`config.mk`:
```
export PLATFORM = ihp-sg13g2
export DESIGN_NAME = clock_mode_controller
export DESIGN_NICKNAME = d
export VERILOG_FILES = /design/src/rtl/clock_mode_controller.sv
export SDC_FILE = /design/constraint.sdc
export NUM_CORES = 1
export LEC_CHECK = 0
export BUFFER_PORTS_ARGS = -buffer_cell sg13g2_buf_2
export CAP_MARGIN = 0
export CORE_AREA = 25 25 162 165
export CTS_BUF_LIST = sg13g2_buf_8 sg13g2_buf_16
export DETAILED_ROUTE_END_ITERATION = 12
export DIE_AREA = 0 0 187 190
export PLACE_DENSITY = 0.4
export SYNTH_ARGS = -nofsm -noshare
export SYNTH_HDL_FRONTEND = slang
export SYNTH_SLANG_ARGS = --single-unit
```
`constraint.sdc`:
```
create_clock -name MCLK -period 1.74 [get_ports MCLK]
set_input_delay 0.174 -clock MCLK [delete_from_list [all_inputs] [get_ports MCLK]]
set_output_delay 0.174 -clock MCLK [all_outputs]
set_load 0.01 [all_outputs]
```
`src/rtl/clock_mode_controller.sv`:
```
// clock_mode_controller: mode sequencer for the digital alarm clock.
// Turns debounced button pulses and the alarm-match level into display/edit
// mode flags, digit selects, increment pulses and the alarm arm/ring control.
module clock_mode_controller #(
    parameter int unsigned RING_TICKS = 32'd1_500_000_000
) (
    input  logic       MCLK,
    input  logic       RESET,
    input  logic       BTN_MODE,
    input  logic       BTN_NEXT,
    input  logic       BTN_UP,
    input  logic       ALARM_MATCH,
    output logic       clock_set,
    output logic       alarm_set,
    output logic       alarm_ringing,
    output logic [1:0] location,
    output logic [1:0] alarm_location,
    output logic       inc_clock,
    output logic       inc_alarm,
    output logic       clock_hold,
    output logic       alarm_armed
);

    localparam int unsigned CNT_W = 31;
    localparam int unsigned LOC_W = 2;
    localparam logic [CNT_W-1:0] RING_LAST = CNT_W'(RING_TICKS - 32'd1);

    typedef enum logic [1:0] {
        ST_NORMAL = 2'd0,
        ST_CSET   = 2'd1,
        ST_ASET   = 2'd2,
        ST_RING   = 2'd3
    } state_e;

    state_e             state_q, state_d;
    logic               match_dly_q, match_dly_d;
    logic [CNT_W-1:0]   ring_cnt_q, ring_cnt_d;
    logic [LOC_W-1:0]   location_q, location_d;
    logic [LOC_W-1:0]   alarm_location_q, alarm_location_d;
    logic               armed_q, armed_d;
    logic               inc_clock_q, inc_clock_d;
    logic               inc_alarm_q, inc_alarm_d;
    logic               clock_set_q, clock_set_d;
    logic               alarm_set_q, alarm_set_d;
    logic               ringing_q, ringing_d;
    logic               rise;
    logic               any_btn;

    // Next-state, counter and output computation; buttons resolved MODE > NEXT > UP.
    always_comb begin
        state_d          = state_q;
        match_dly_d      = ALARM_MATCH;
        ring_cnt_d       = ring_cnt_q;
        location_d       = location_q;
        alarm_location_d = alarm_location_q;
        armed_d          = armed_q;
        inc_clock_d      = 1'b0;
        inc_alarm_d      = 1'b0;
        rise             = ALARM_MATCH & ~match_dly_q;
        any_btn          = BTN_MODE | BTN_NEXT | BTN_UP;

        case (state_q)
            ST_NORMAL: begin
                if (rise && armed_q) begin
                    state_d    = ST_RING;
                    ring_cnt_d = '0;
                end else if (BTN_MODE) begin
                    state_d    = ST_CSET;
                    location_d = '0;
                end else if (BTN_UP) begin
                    armed_d = ~armed_q;
                end
            end
            ST_CSET: begin
                if (BTN_MODE) begin
                    state_d          = ST_ASET;
                    location_d       = '0;
                    alarm_location_d = '0;
                end else if (BTN_NEXT) begin
                    location_d = location_q + LOC_W'(1);
                end else if (BTN_UP) begin
                    inc_clock_d = 1'b1;
                end
            end
            ST_ASET: begin
                if (BTN_MODE) begin
                    state_d          = ST_NORMAL;
                    armed_d          = 1'b1;
                    alarm_location_d = '0;
                end else if (BTN_NEXT) begin
                    alarm_location_d = alarm_location_q + LOC_W'(1);
                end else if (BTN_UP) begin
                    inc_alarm_d = 1'b1;
                end
            end
            ST_RING: begin
                // A button consumed here only silences the alarm.
                if (any_btn || (ring_cnt_q == RING_LAST)) begin
                    state_d    = ST_NORMAL;
                    ring_cnt_d = '0;
                end else begin
                    ring_cnt_d = ring_cnt_q + CNT_W'(1);
                end
            end
            default: begin
                state_d = ST_NORMAL;
            end
        endcase

        clock_set_d = (state_d == ST_CSET);
        alarm_set_d = (state_d == ST_ASET);
        ringing_d   = (state_d == ST_RING);
    end

    // State and registered-output flops with synchronous reset.
    always_ff @(posedge MCLK) begin
        if (RESET) begin
            state_q          <= ST_NORMAL;
            match_dly_q      <= 1'b0;
            ring_cnt_q       <= '0;
            location_q       <= '0;
            alarm_location_q <= '0;
            armed_q          <= 1'b0;
            inc_clock_q      <= 1'b0;
            inc_alarm_q      <= 1'b0;
            clock_set_q      <= 1'b0;
            alarm_set_q      <= 1'b0;
            ringing_q        <= 1'b0;
        end else begin
            state_q          <= state_d;
            match_dly_q      <= match_dly_d;
            ring_cnt_q       <= ring_cnt_d;
            location_q       <= location_d;
            alarm_location_q <= alarm_location_d;
            armed_q          <= armed_d;
            inc_clock_q      <= inc_clock_d;
            inc_alarm_q      <= inc_alarm_d;
            clock_set_q      <= clock_set_d;
            alarm_set_q      <= alarm_set_d;
            ringing_q        <= ringing_d;
        end
    end

    assign clock_set      = clock_set_q;
    assign clock_hold     = clock_set_q;
    assign alarm_set      = alarm_set_q;
    assign alarm_ringing  = ringing_q;
    assign location       = location_q;
    assign alarm_location = alarm_location_q;
    assign inc_clock      = inc_clock_q;
    assign inc_alarm      = inc_alarm_q;
    assign alarm_armed    = armed_q;

endmodule

```
Word level (Yosys, flattened, before mapping)
Cells that the tools add are included.

Bits in registers: 44. Latch bits: 0. Memory bits (writable): 0. Memory bits (read-only): 0. Input port bits: 6. Output and inout bits: 11. Word-level logic and storage cells: 75. Memories: 0.

$add $sub $neg: 3. $mul: 0. Divide/modulo/power cells: 0. Magnitude comparators: 0. Equal/unequal tests: 16. Shifts and indexed selects: 0. Muxes and demuxes: 25. Bitwise logic cells: 7. Reduce and logical (&&, ||, !) cells: 13.

Operator list (count): $mux W31 (2); $pmux W31 S2 (1); $add A31 B1 Y31 const B (1); $eq A31 B31 Y1 const B (1); $mux W2 (11); $ne A2 B2 Y1 const B (7); $eq A2 B2 Y1 const B (4); $pmux W2 S2 (2); $pmux W2 S4 (1); $reduce_bool A2 Y1 (4); $mux W1 (7); $ne A3 B3 Y1 const B (2); $reduce_and A5 Y1 (1); $add A2 B1 Y2 const B (2); $eq A2 B1 Y1 const B (2); $not A1 Y1 (4); $reduce_and A4 Y1 (1); $reduce_or A2 Y1 (2); $reduce_and A3 Y1 (1); $logic_not A2 Y1 (1); $or A1 B1 Y1 (2); $pmux W1 S2 (1); $reduce_and A2 Y1 (1); $and A1 B1 Y1 (1); other kinds (2) (2).

Longest topological paths before layout
Gate-level depths: netlist of run 1.

Word-level depth: 6. Gate-level depth with buffers: 8. Depth with buffers taken out: 5.

Worst setup path before layout of run 1
No wires, ideal clock.

Path type: register to register. Start point: register ring_cnt_q[2]. End point: register ring_cnt_q[18]. Setup time: 0.121 ns. Data arrival time: 1.143 ns. Required time: 1.619 ns. Slack: 0.476 ns. Stages on the path, launching flop included: 8. Path buffers: 2. Period minus slack after synthesis: 1.264 ns. Path through: dfrbpq_1 nand4_1 or4_1 buf_4 a21o_1 buf_4 or3_1 a21oi_2.

Word-level cells in the longest chain between the ends: 4. Elaborated cells on any way between the ends: 5. Those cells by class: 1 x add/sub; 1 x eq/ne; 2 x mux; 1 x reduce/logical.

Ends and longest elaborated chain: start: declaration (line 37) `logic [CNT_W-1:0] ring_cnt_q, ring_cnt_d;`; start signal: assignment (line 132) `ring_cnt_q <= ring_cnt_d;`; parallel branches: the longest is 2 deep, another holds $add A31 B1 Y31; $mux W31 (*) (line 98) `if (any_btn || (ring_cnt_q == RING_LAST)) begin`; $pmux W31 S2 (*) (line 62) `case (state_q)`.

Every way passes the cells marked *. A chain may end at the register's enable or synchronous reset.

Worst setup path in the final report of run 1
Start point: register ring_cnt_q[2]. End point: register ring_cnt_q[15].

The elaborated chain is that of the path after synthesis.

==> results of run 1 <==
==> through the flow <==
step                      instance area, sq um  setup WS (ns)  cells  util (%)
after global routing                      5260         0.0415    368      28.4
after global placement                    5030          0.222    355      27.1
final                                     5260          0.147    368      28.4
after CTS                                 5260          0.159    368      28.4
after detailed placement                  5030          0.172    355      27.1
after floorplan                           4890          0.476    339         -
==> cell families after synthesis <==
family,count (synthesis)
AOI/OAI and AO/OA,63
and+or+nand+nor,141
other,1
DFF,44
buffers and inverters,40
xor gates and xnor gates,5
muxes,2
==> critical path: stages (launching register included) <==
cell	delay, ns
dfrbpq_1	0.24
nand4_1	0.28
or4_1	0.36
a21o_1	0.19
buf_1	0.16
or3_1	0.15
a21oi_1	0.07
==> worst paths after layout <==
check / to / depth (start not counted)
setup / recovery: ring_cnt_q[15] / 6
hold reg to reg: ring_cnt_q[7] / 2
setup reg to reg: ring_cnt_q[15] / 6
hold / removal: match_dly_q / 2
==> cell usage after synthesis (all sizes together), types with 2 or more instances <==
cell | n | area share (%)
dfrbpq | 44 | 47
a22oi | 5 | 1.2
nor2 | 27 | 4.3
buf | 17 | 3.6
nand2b | 11 | 2.2
nand3b | 9 | 2.5
or3 | 13 | 3.6
or4 | 3 | 0.95
nand3 | 18 | 3.6
o21ai | 25 | 5.0
nand2 | 11 | 1.7
xor2 | 2 | 0.63
nor4 | 9 | 2.4
or2 | 3 | 0.59
and4 | 3 | 0.95
nor2b | 3 | 0.67
a221oi | 2 | 0.63
nor3 | 9 | 2.1
and2 | 3 | 0.59
a21o | 2 | 0.55
inv | 23 | 2.7
nand4 | 18 | 4.3
a21oi | 29 | 6.1
xnor2 | 3 | 0.95
mux2 | 2 | 0.79
==> layer usage <==
metal   global-route usage [%]  share of wire, %
Metal2                    8.06                53
Metal3                    5.75                47
Metal4                       0              0.73
Metal5                       0                 0
==> flip-flops by register name (all words and copies together) (netlist names) <==
name / flops
clock_hold: 1
inc_clock: 1
state_q: 2
alarm_location: 2
inc_alarm: 1
alarm_armed: 1
ring_cnt_q: 31
match_dly_q: 1
alarm_set: 1
location: 2
alarm_ringing: 1
==> cell type report <==
cell class,count,area share (%)
flip-flops and latches,44,41.0
multi-input cells,211,40.4
tie cells,44,6.07
repair buffers,33,5.72
clock buffers,9,4.03
inverters,23,2.38
clock inverters,4,0.414
==> where the power goes <==
group	switching, W	internal, W
combinational	0.0000853	0.0000538
sequential	0.0000170	0.00141
clock	0.000276	0.000387
==> key figures, run 1 <==
Final layout
  – Fillers: 1,279
  – Share of layout cells above drive strength 1: 9.24%
  – Ant diodes: 0
  – Area grow syn2layout: 14.9%
  – Register Area: 0.00216 sq mm
  – Post-layout nets: 372
  – Multi-input gate area: 0.00213 sq mm
  – Most frequent cells in the layout: 44 x dfrbpq_1, 44 x tiehi, 27 x inv_1, 27 x nor2_1, 26 x a21oi_1

Drt
  – Metal2 wire length: 4400 microns
  – Final wirelength: 8350 microns
  – DRT antenna net count: 0
  – Routed wl Metal3: 3890 microns
  – DR pass1 iterations: 4
  – DRT iter0 DRCs: 107
  – DR WL/cell: 22.7 microns
  – Vias post-DR: 2,184
  – Vias per std cell: 5.93
  – Drt drc: 0
  – Wire length on Metal4: 61 microns

Floorplan
  – Tap cells: 0
  – Die width: 187 microns
  – Io pins: 17
  – Row count: 36
  – Die Area: 0.0355 sq mm
  – Die height: 190 microns
  – Core Region: 0.0186 sq mm
  – Initial Util: 24.7%

Critical path
  – Req. time, crit path: 1.79 ns
  – Flop2flop setup slack: 0.15 ns
  – Worst setup path start: ring_cnt_q[2]
  – RR Startpoint: ring_cnt_q[2]
  – Data arrival, critical path: 1.64 ns
  – Crit Path Class: reg -> reg
  – Critical path peak fanout: 7
  – CP Capture Type: register
  – Worst setup SP type: register

Synth
  – Largest family of logic cells by synthesized area: simple AND/OR/NAND/NOR gates
  – Mapped cell area: 0.00458 sq mm
  – Synthesized flop and latch total: 44
  – Post-synthesis simple-gate area fraction: 30.7%
  – Syn_area_per_cell: 15.5 sq um
  – Xor/xnor share of the synthesized area: 1.58%
  – Sequential share of the synthesized area: 47.1%
  – Mux contribution to synthesized area: 0.792%
  – Compound-cell area share of the yosys netlist: 13.4%
  – Distinct cells, synth: 33
  – Syn. warnings: 1
  – Predominant post-synthesis flop cell: dfrbpq_1
  – Syn Inst Count: 296

Global routing
  – GRT overflow: 0
  – Initial antenna violation count: 0
  – Largest net degree at the start of global routing: 9
  – Vias in the first global route: 2,326
  – Global-route wire length before repair: 13,700 microns
  – Total GRT Usage: 3.40%

Clocking
  – H-tree levels: 3
  – Skew-Pair Late Insertion Delay: 0.18 ns
  – CTS tree: built
  – Number of CTS-inserted buffers: 9
  – Clock sink count: 44
  – CTS max path bufs: 2
  – CTS Root Cell: buf_8
  – Post-CTS Setup Inserts: 0
  – Clk slew on worst S/H paths: 0.03 ns
  – CTS resizes: 0
  – Hold buffers post-CTS: 0

Placed design
  – Routability cong.: 0.447
  – IO Port Bufs: 16
  – HPWL after DPL: 6370 microns

Timing
  – Slew Limit Fails: 0
  – Fin crit share: 91.6%
  – Slew @ Worst Pin: 0.381 ns
  – Pins over their fanout limit: 0
  – Setup Skew: 0.00266 ns
  – Hold slack: 0.169 ns
  – Final setup vio count: 0
  – Highest clock rate: 628 MHz
  – Unrepaired setup endpoints after global routing: false
  – Relative slew slack: 84.8%
  – Final min period: 1.59 ns
  – Setup TNS: 0 ns
  – Final hold viol count: 0

Outcome
  – Status: finished, final reports clean

Power
  – Final Power: 0.00223 W
  – LEAKAGE: 843 nW
  – Pwr dens: 423 mW/mm^2
  – Peak supply drop: 3.16 mV

Hold path
  – Class of the worst hold path: in -> reg
  – Hold Crit Start: ALARM_MATCH

Job
  – Max-Cap Viols: 0
Note: power is estimated with default switching activity, not from simulation.
==> run 2: changes to the inputs <==
--- a/config.mk
+++ b/config.mk
@@ -12,6 +12,7 @@
 export DETAILED_ROUTE_END_ITERATION = 12
 export DIE_AREA = 0 0 187 190
 export PLACE_DENSITY = 0.4
+export SETUP_SLACK_MARGIN = 0.5
 export SYNTH_ARGS = -nofsm -noshare
 export SYNTH_HDL_FRONTEND = slang
 export SYNTH_SLANG_ARGS = --single-unit
==> key figures, run 2 (synthesis results as in run 1) <==
Outcome
  – Status: finished, final reports clean (unchanged)

Floorplan
  – Die Area: 0.0355 sq mm (unchanged)
  – Tap cells: 0 (unchanged)
  – Die height: 190 microns (unchanged)
  – Initial Util: 24.7% (unchanged)
  – Die width: 187 microns (unchanged)
  – Io pins: 17 (unchanged)
  – Core Region: 0.0186 sq mm (unchanged)
  – Row count: 36 (unchanged)

Final layout
  – Max reg flops: 31 (unchanged)
  – Area grow syn2layout: 26.3% (was 14.9%)
  – Post-layout nets: 406 (was 372)
  – Commonest non-fill, non-tap cell in the layout: tiehi
  – Finished layout cell area: 0.00578 sq mm (was 0.00526 sq mm)
  – Most frequent cells in the layout: 44 x tiehi, 34 x dfrbpq_1, 30 x inv_1, 30 x buf_1, 27 x buf_2 (was 44 x dfrbpq_1, 44 x tiehi, 27 x inv_1, 27 x nor2_1, 26 x a21oi_1)
  – Share of layout cells above drive strength 1: 20.5% (was 9.24%)
  – Fillers: 1,276 (was 1,279)
  – Ant diodes: 0 (unchanged)
  – Reg with most FFs: ring_cnt_q (unchanged)

Global routing
  – Largest net degree at the start of global routing: 9 (unchanged)
  – Initial antenna violation count: 0 (unchanged)
  – GRT overflow: 0 (unchanged)
  – Global-route wire length before repair: 14,500 microns (was 13,700 microns)
  – Total GRT Usage: 3.56% (was 3.40%)
  – Vias in the first global route: 2,411 (was 2,326)

Timing
  – Setup ws final: 0.454 ns (was 0.147 ns)
  – Final min period: 1.29 ns (was 1.59 ns)
  – Relative slew slack: 91.5% (was 84.8%)
  – Fin crit share: 73.9% (was 91.6%)
  – Unrepaired setup endpoints after global routing: true (was false)
  – Setup Skew: 0.00408 ns (was 0.00266 ns)
  – Final hold viol count: 0 (unchanged)
  – Final setup vio count: 0 (unchanged)
  – Pins over their fanout limit: 0 (unchanged)
  – Highest clock rate: 777 MHz (was 628 MHz)
  – Slew Limit Fails: 0 (unchanged)
  – Setup TNS: 0 ns (unchanged)
  – Slew @ Worst Pin: 0.214 ns (was 0.381 ns)

Clocking
  – Skew-Pair Late Insertion Delay: 0.18 ns (about the same)
  – Hold buffers post-CTS: 0 (unchanged)
  – CTS tree: built (unchanged)
  – CTS Root Cell: buf_8 (unchanged)
  – Clk slew on worst S/H paths: 0.03 ns (about the same)
  – Number of CTS-inserted buffers: 9 (unchanged)
  – CTS max path bufs: 2 (unchanged)
  – H-tree levels: 3 (unchanged)
  – Clock sink count: 44 (unchanged)

Critical path
  – CP Capture Type: register (unchanged)
  – Critical path peak fanout: 6 (was 7)
  – Req. time, crit path: 1.80 ns (was 1.79 ns)
  – Data arrival, critical path: 1.35 ns (was 1.64 ns)
  – Crit Path Class: reg -> reg (unchanged)
  – Worst setup SP type: register (unchanged)

Drt
  – DRT antenna net count: 0 (unchanged)
  – Final wirelength: 9000 microns (was 8350 microns)
  – Vias per std cell: 5.80 (was 5.93)
  – Drt drc: 0 (unchanged)
  – DRT iter0 DRCs: 99 (was 107)
  – DR pass1 iterations: 4 (unchanged)
  – Vias post-DR: 2,349 (was 2,184)
  – DR WL/cell: 22.2 microns (was 22.7 microns)

Placed design
  – Placed cell areas: 0.00501 sq mm (was 0.00503 sq mm)
  – Setup Slack @ Placement: 0.224 ns (was 0.172 ns)
  – Routability cong.: 0.444 (was 0.447)
  – HPWL after DPL: 6510 microns (was 6370 microns)
  – IO Port Bufs: 16 (unchanged)

Job
  – Max-Cap Viols: 0 (unchanged)

Power
  – LEAKAGE: 811 nW (was 843 nW)
  – Final Power: 0.00226 W (was 0.00223 W)
  – Peak supply drop: 4.26 mV (was 3.16 mV)
  – Pwr dens: 391 mW/mm^2 (was 423 mW/mm^2)

Hold path
  – Class of the worst hold path: in -> reg (unchanged)
## run 2: metrics by stage
step	hold WS, ns	std cells	util (%)
2_1_floorplan	0.264	339	-
6_report	0.160	405	31.2
4_1_cts	0.150	392	29.9
5_1_grt	0.143	405	31.2
3_3_place_gp	0.294	356	27.0
3_5_place_dp	0.302	356	27.0
## run 2: path summary, 6_finish.rpt
path | slack (ns) | startpoint | to | depth (start not counted)
max reg2reg | 0.45 | ring_cnt_q[3] | ring_cnt_q[30] | 7
min | 0.16 | ALARM_MATCH | match_dly_q | 2
min reg2reg | 0.31 | ring_cnt_q[30] | ring_cnt_q[30] | 2
max | 0.45 | ring_cnt_q[3] | ring_cnt_q[30] | 7
## run 2: final cells by class
| cell class | instances | area, sq um | share of cell area, % |
|---|---|---|---|
| clock buffer | 9 | 212 | 3.67 |
| clock inverter | 7 | 38.1 | 0.659 |
| inverter | 23 | 125 | 2.16 |
| multi-input combinational | 211 | 2260 | 39.1 |
| sequential | 44 | 2170 | 37.6 |
| tie | 44 | 319 | 5.52 |
| timing repair buffer | 67 | 653 | 11.3 |
## run 2: layer usage
metal	track usage [%]	vias up	routed length, microns
Metal5	0	-	0
Metal4	0	0	36
Metal3	5.84	12	4090
Metal2	8.67	1081	4870
Metal1	-	1256	-
## run 2: critical path, stage by stage, from the launching register on
cell	delay, ns
dfrbpq_2	0.19
nand4_1	0.11
buf_4	0.11
or4_1	0.25
buf_8	0.11
or4_1	0.21
o21ai_1	0.11
a21oi_1	0.07
## run 2: what timing repair did
item | CTS | global route
resized for setup | 24 | 28
setup buffers | 20 | 13
pin swaps | 17 | 19
setup endpoints to repair | 36 | 36
## run 2: power by group
| part | switching [W] | total [W] | internal (W) |
|---|---|---|---|
| combinational | 0.0000899 | 0.000153 | 0.0000628 |
| clock | 0.000289 | 0.000682 | 0.000392 |
| sequential | 0.0000195 | 0.00143 | 0.00141 |
| total | 0.000398 | 0.00226 | 0.00187 |
==> run 3: changes to the inputs <==
==> constraint.sdc (replaced) <==
create_clock -name MCLK -period 1.3 [get_ports MCLK]
set_input_delay 0.13 -clock MCLK [delete_from_list [all_inputs] [get_ports MCLK]]
set_output_delay 0.13 -clock MCLK [all_outputs]
set_load 0.01 [all_outputs]
==> key figures, run 3 (synthesis results as in run 1) <==
Final layout
  – Commonest non-fill, non-tap cell in the layout: buf_1 (was tiehi)
  – Post-layout nets: 437 (was 406)
  – Fillers: 1,254 (was 1,276)
  – Max reg flops: 31 (unchanged)
  – Area grow syn2layout: 35.4% (was 26.3%)
  – Share of layout cells above drive strength 1: 23.1% (was 20.5%)
  – Finished layout cell area: 0.00620 sq mm (was 0.00578 sq mm)
  – Reg with most FFs: ring_cnt_q (unchanged)
  – Ant diodes: 0 (unchanged)
  – Most frequent cells in the layout: 53 x buf_1, 44 x tiehi, 36 x dfrbpq_1 (was 44 x tiehi, 34 x dfrbpq_1, 30 x inv_1, 30 x buf_1, 27 x buf_2)
  – Final Util: 33.4% (was 31.2%)

Clocking
  – Hold buffers post-CTS: 0 (unchanged)
  – Clock sink count: 44 (unchanged)
  – CTS max path bufs: 2 (unchanged)
  – H-tree levels: 3 (unchanged)
  – Number of CTS-inserted buffers: 9 (unchanged)
  – CTS Root Cell: buf_8 (unchanged)
  – CTS tree: built (unchanged)
  – Clk slew on worst S/H paths: 0.03 ns (about the same)
  – Skew-Pair Late Insertion Delay: 0.18 ns (about the same)

Power
  – Pwr dens: 496 mW/mm^2 (was 391 mW/mm^2)
  – LEAKAGE: 793 nW (was 811 nW)
  – Comb power frac: 9.5% (was 6.7%)
  – Sw Ratio: 17.0% (was 17.6%)
  – Peak supply drop: 12.5 mV (was 4.26 mV)
  – Seq pwr share: 62.1% (was 63.1%)
  – Clock power share: 28.4% (was 30.1%)
  – Int Power: 0.00256 W (was 0.00187 W)
  – Final Power: 0.00308 W (was 0.00226 W)
  – Switching pwr: 0.000523 W (was 0.000398 W)

Floorplan
  – Die height: 190 microns (unchanged)
  – Die width: 187 microns (unchanged)
  – Tap cells: 0 (unchanged)
  – Initial Util: 24.7% (unchanged)
  – Core Region: 0.0186 sq mm (unchanged)
  – Io pins: 17 (unchanged)
  – Row count: 36 (unchanged)
  – Die Area: 0.0355 sq mm (unchanged)

Hold path
  – Hold path endpoint: match_dly_q (unchanged)
  – Hold Crit Start: ALARM_MATCH (unchanged)
  – Class of the worst hold path: in -> reg (unchanged)
  – Worst hold stages: 2 (unchanged)

Timing
  – Final setup vio count: 0 (unchanged)
  – Final min period: 1.25 ns (was 1.29 ns)
  – Final hold viol count: 0 (unchanged)
  – Fin crit share: 95.9% (was 73.9%)
  – Setup Skew: 0.00564 ns (was 0.00408 ns)
  – Highest clock rate: 802 MHz (was 777 MHz)
  – Relative slew slack: 91.4% (was 91.5%)
  – Slew Limit Fails: 0 (unchanged)
  – Slew @ Worst Pin: 0.216 ns (was 0.214 ns)
  – Pins over their fanout limit: 0 (unchanged)
  – Unrepaired setup endpoints after global routing: true (unchanged)
  – Setup TNS: 0 ns (unchanged)

Drt
  – DRT iter0 DRCs: 73 (was 99)
  – DR pass1 iterations: 4 (unchanged)
  – Vias post-DR: 2,338 (was 2,349)
  – Metal2 wire length: 4880 microns (was 4870 microns)
  – DR WL/cell: 20.9 microns (was 22.2 microns)
  – Wire length on Metal4: 30 microns (was 36 microns)
  – Vias per std cell: 5.40 (was 5.80)
  – Routed wl Metal3: 4140 microns (was 4090 microns)
  – Top layer in use: Metal4 (unchanged)
  – Drt drc: 0 (unchanged)
  – DRT antenna net count: 0 (unchanged)
  – Final wirelength: 9050 microns (was 9000 microns)

Placed design
  – Routability cong.: 0.443 (was 0.444)
  – Placed cell areas: 0.00534 sq mm (was 0.00501 sq mm)
  – HPWL after DPL: 6920 microns (was 6510 microns)
  – IO Port Bufs: 16 (unchanged)

Job
  – Max-Cap Viols: 0 (unchanged)

Global routing
  – Total GRT Usage: 3.66% (was 3.56%)
  – GRT overflow: 0 (unchanged)
  – Largest net degree at the start of global routing: 9 (unchanged)
  – Global-route wire length before repair: 15,000 microns (was 14,500 microns)
  – Vias in the first global route: 2,513 (was 2,411)
  – Initial antenna violation count: 0 (unchanged)

Critical path
  – CP Capture Type: register (unchanged)
  – Worst setup SP type: register (unchanged)
  – Data arrival, critical path: 1.30 ns (was 1.35 ns)
  – Critical path peak fanout: 6 (unchanged)
  – Req. time, crit path: 1.35 ns (was 1.80 ns)
  – Flop2flop setup slack: 0.05 ns (was 0.45 ns)
  – Crit Path Class: reg -> reg (unchanged)
  – RR Startpoint: ring_cnt_q[7] (was ring_cnt_q[3])
  – Reg2Reg Depth: 6 (was 7)
  – FF-to-FF End: ring_cnt_q[30] (unchanged)

Outcome
  – Status: finished, final reports clean (unchanged)
-- run 3: changes by cell type in the layout (fill, tap and decap cells not counted), moves of 4 or more --
cell and change:
buf_4 -4, nor2_2 +6, buf_8 +8, nor2_1 -6, buf_1 +23, inv_1 -4
-- run 3: cell type report --
class	instances	area (sq um)	area share (%)
clock buffers	9	212	3.42
flip-flops and latches	44	2170	35.0
repair buffers	98	1060	17.1
clock inverters	4	21.8	0.351
tie cells	44	319	5.15
inverters	23	131	2.11
multi-input cells	211	2290	36.9
-- run 3: repair_timing --
item | 4_1_cts | 5_1_grt
resized for setup | 57 | 18
endpoints found under the hold margin | 0 | 0
pin swaps | 40 | 17
setup buffers | 19 | 7
endpoints found under the setup margin | 41 | 41
-- run 3: per-stage QoR --
step                instances  setup slack [ns]  hold slack (ns)
floorplan                 339             0.101            0.220
global placement          394           -0.0423            0.295
finish                    433            0.0538            0.131
global route              433           -0.0359            0.122
CTS                       426            0.0786            0.119
detailed placement        394           -0.0373            0.294
-- run 3: power by group through the flow --
stage	Clock, W	Combinational [W]	Sequential (W)
finish	0.000873	0.000293	0.00191
global route	0.000983	0.000326	0.00191
CTS	0.000922	0.000276	0.00191
detailed placement	0	0.000199	0.00193
global placement	0	0.000200	0.00193
floorplan	0	0.000145	0.00192
-- run 3: critical path, stage by stage, from the launching register on --
cell      delay, ns
dfrbpq_1       0.18
nand4_1        0.18
or4_1          0.28
buf_8          0.10
or4_1          0.20
o21ai_1        0.11
a21oi_1        0.07
-- run 3: per-layer routing --
metal   up-vias  track usage (%)
Metal1     1319                -
Metal4        0                0
Metal5        -                0
Metal3       10             6.15
Metal2     1009             8.72
-- run 3: worst max-delay path by stage --
stage	start	end	slack [ns]	depth (start not counted)
6_report	ring_cnt_q[7]	ring_cnt_q[30]	0.05	6
3_3_place_gp	ring_cnt_q[1]	ring_cnt_q[30]	-0.04	6
5_1_grt	ring_cnt_q[7]	ring_cnt_q[30]	-0.04	6
4_1_cts	ring_cnt_q[6]	ring_cnt_q[30]	0.08	6
3_5_place_dp	ring_cnt_q[1]	ring_cnt_q[30]	-0.04	6
2_1_floorplan	ring_cnt_q[2]	ring_cnt_q[18]	0.10	7
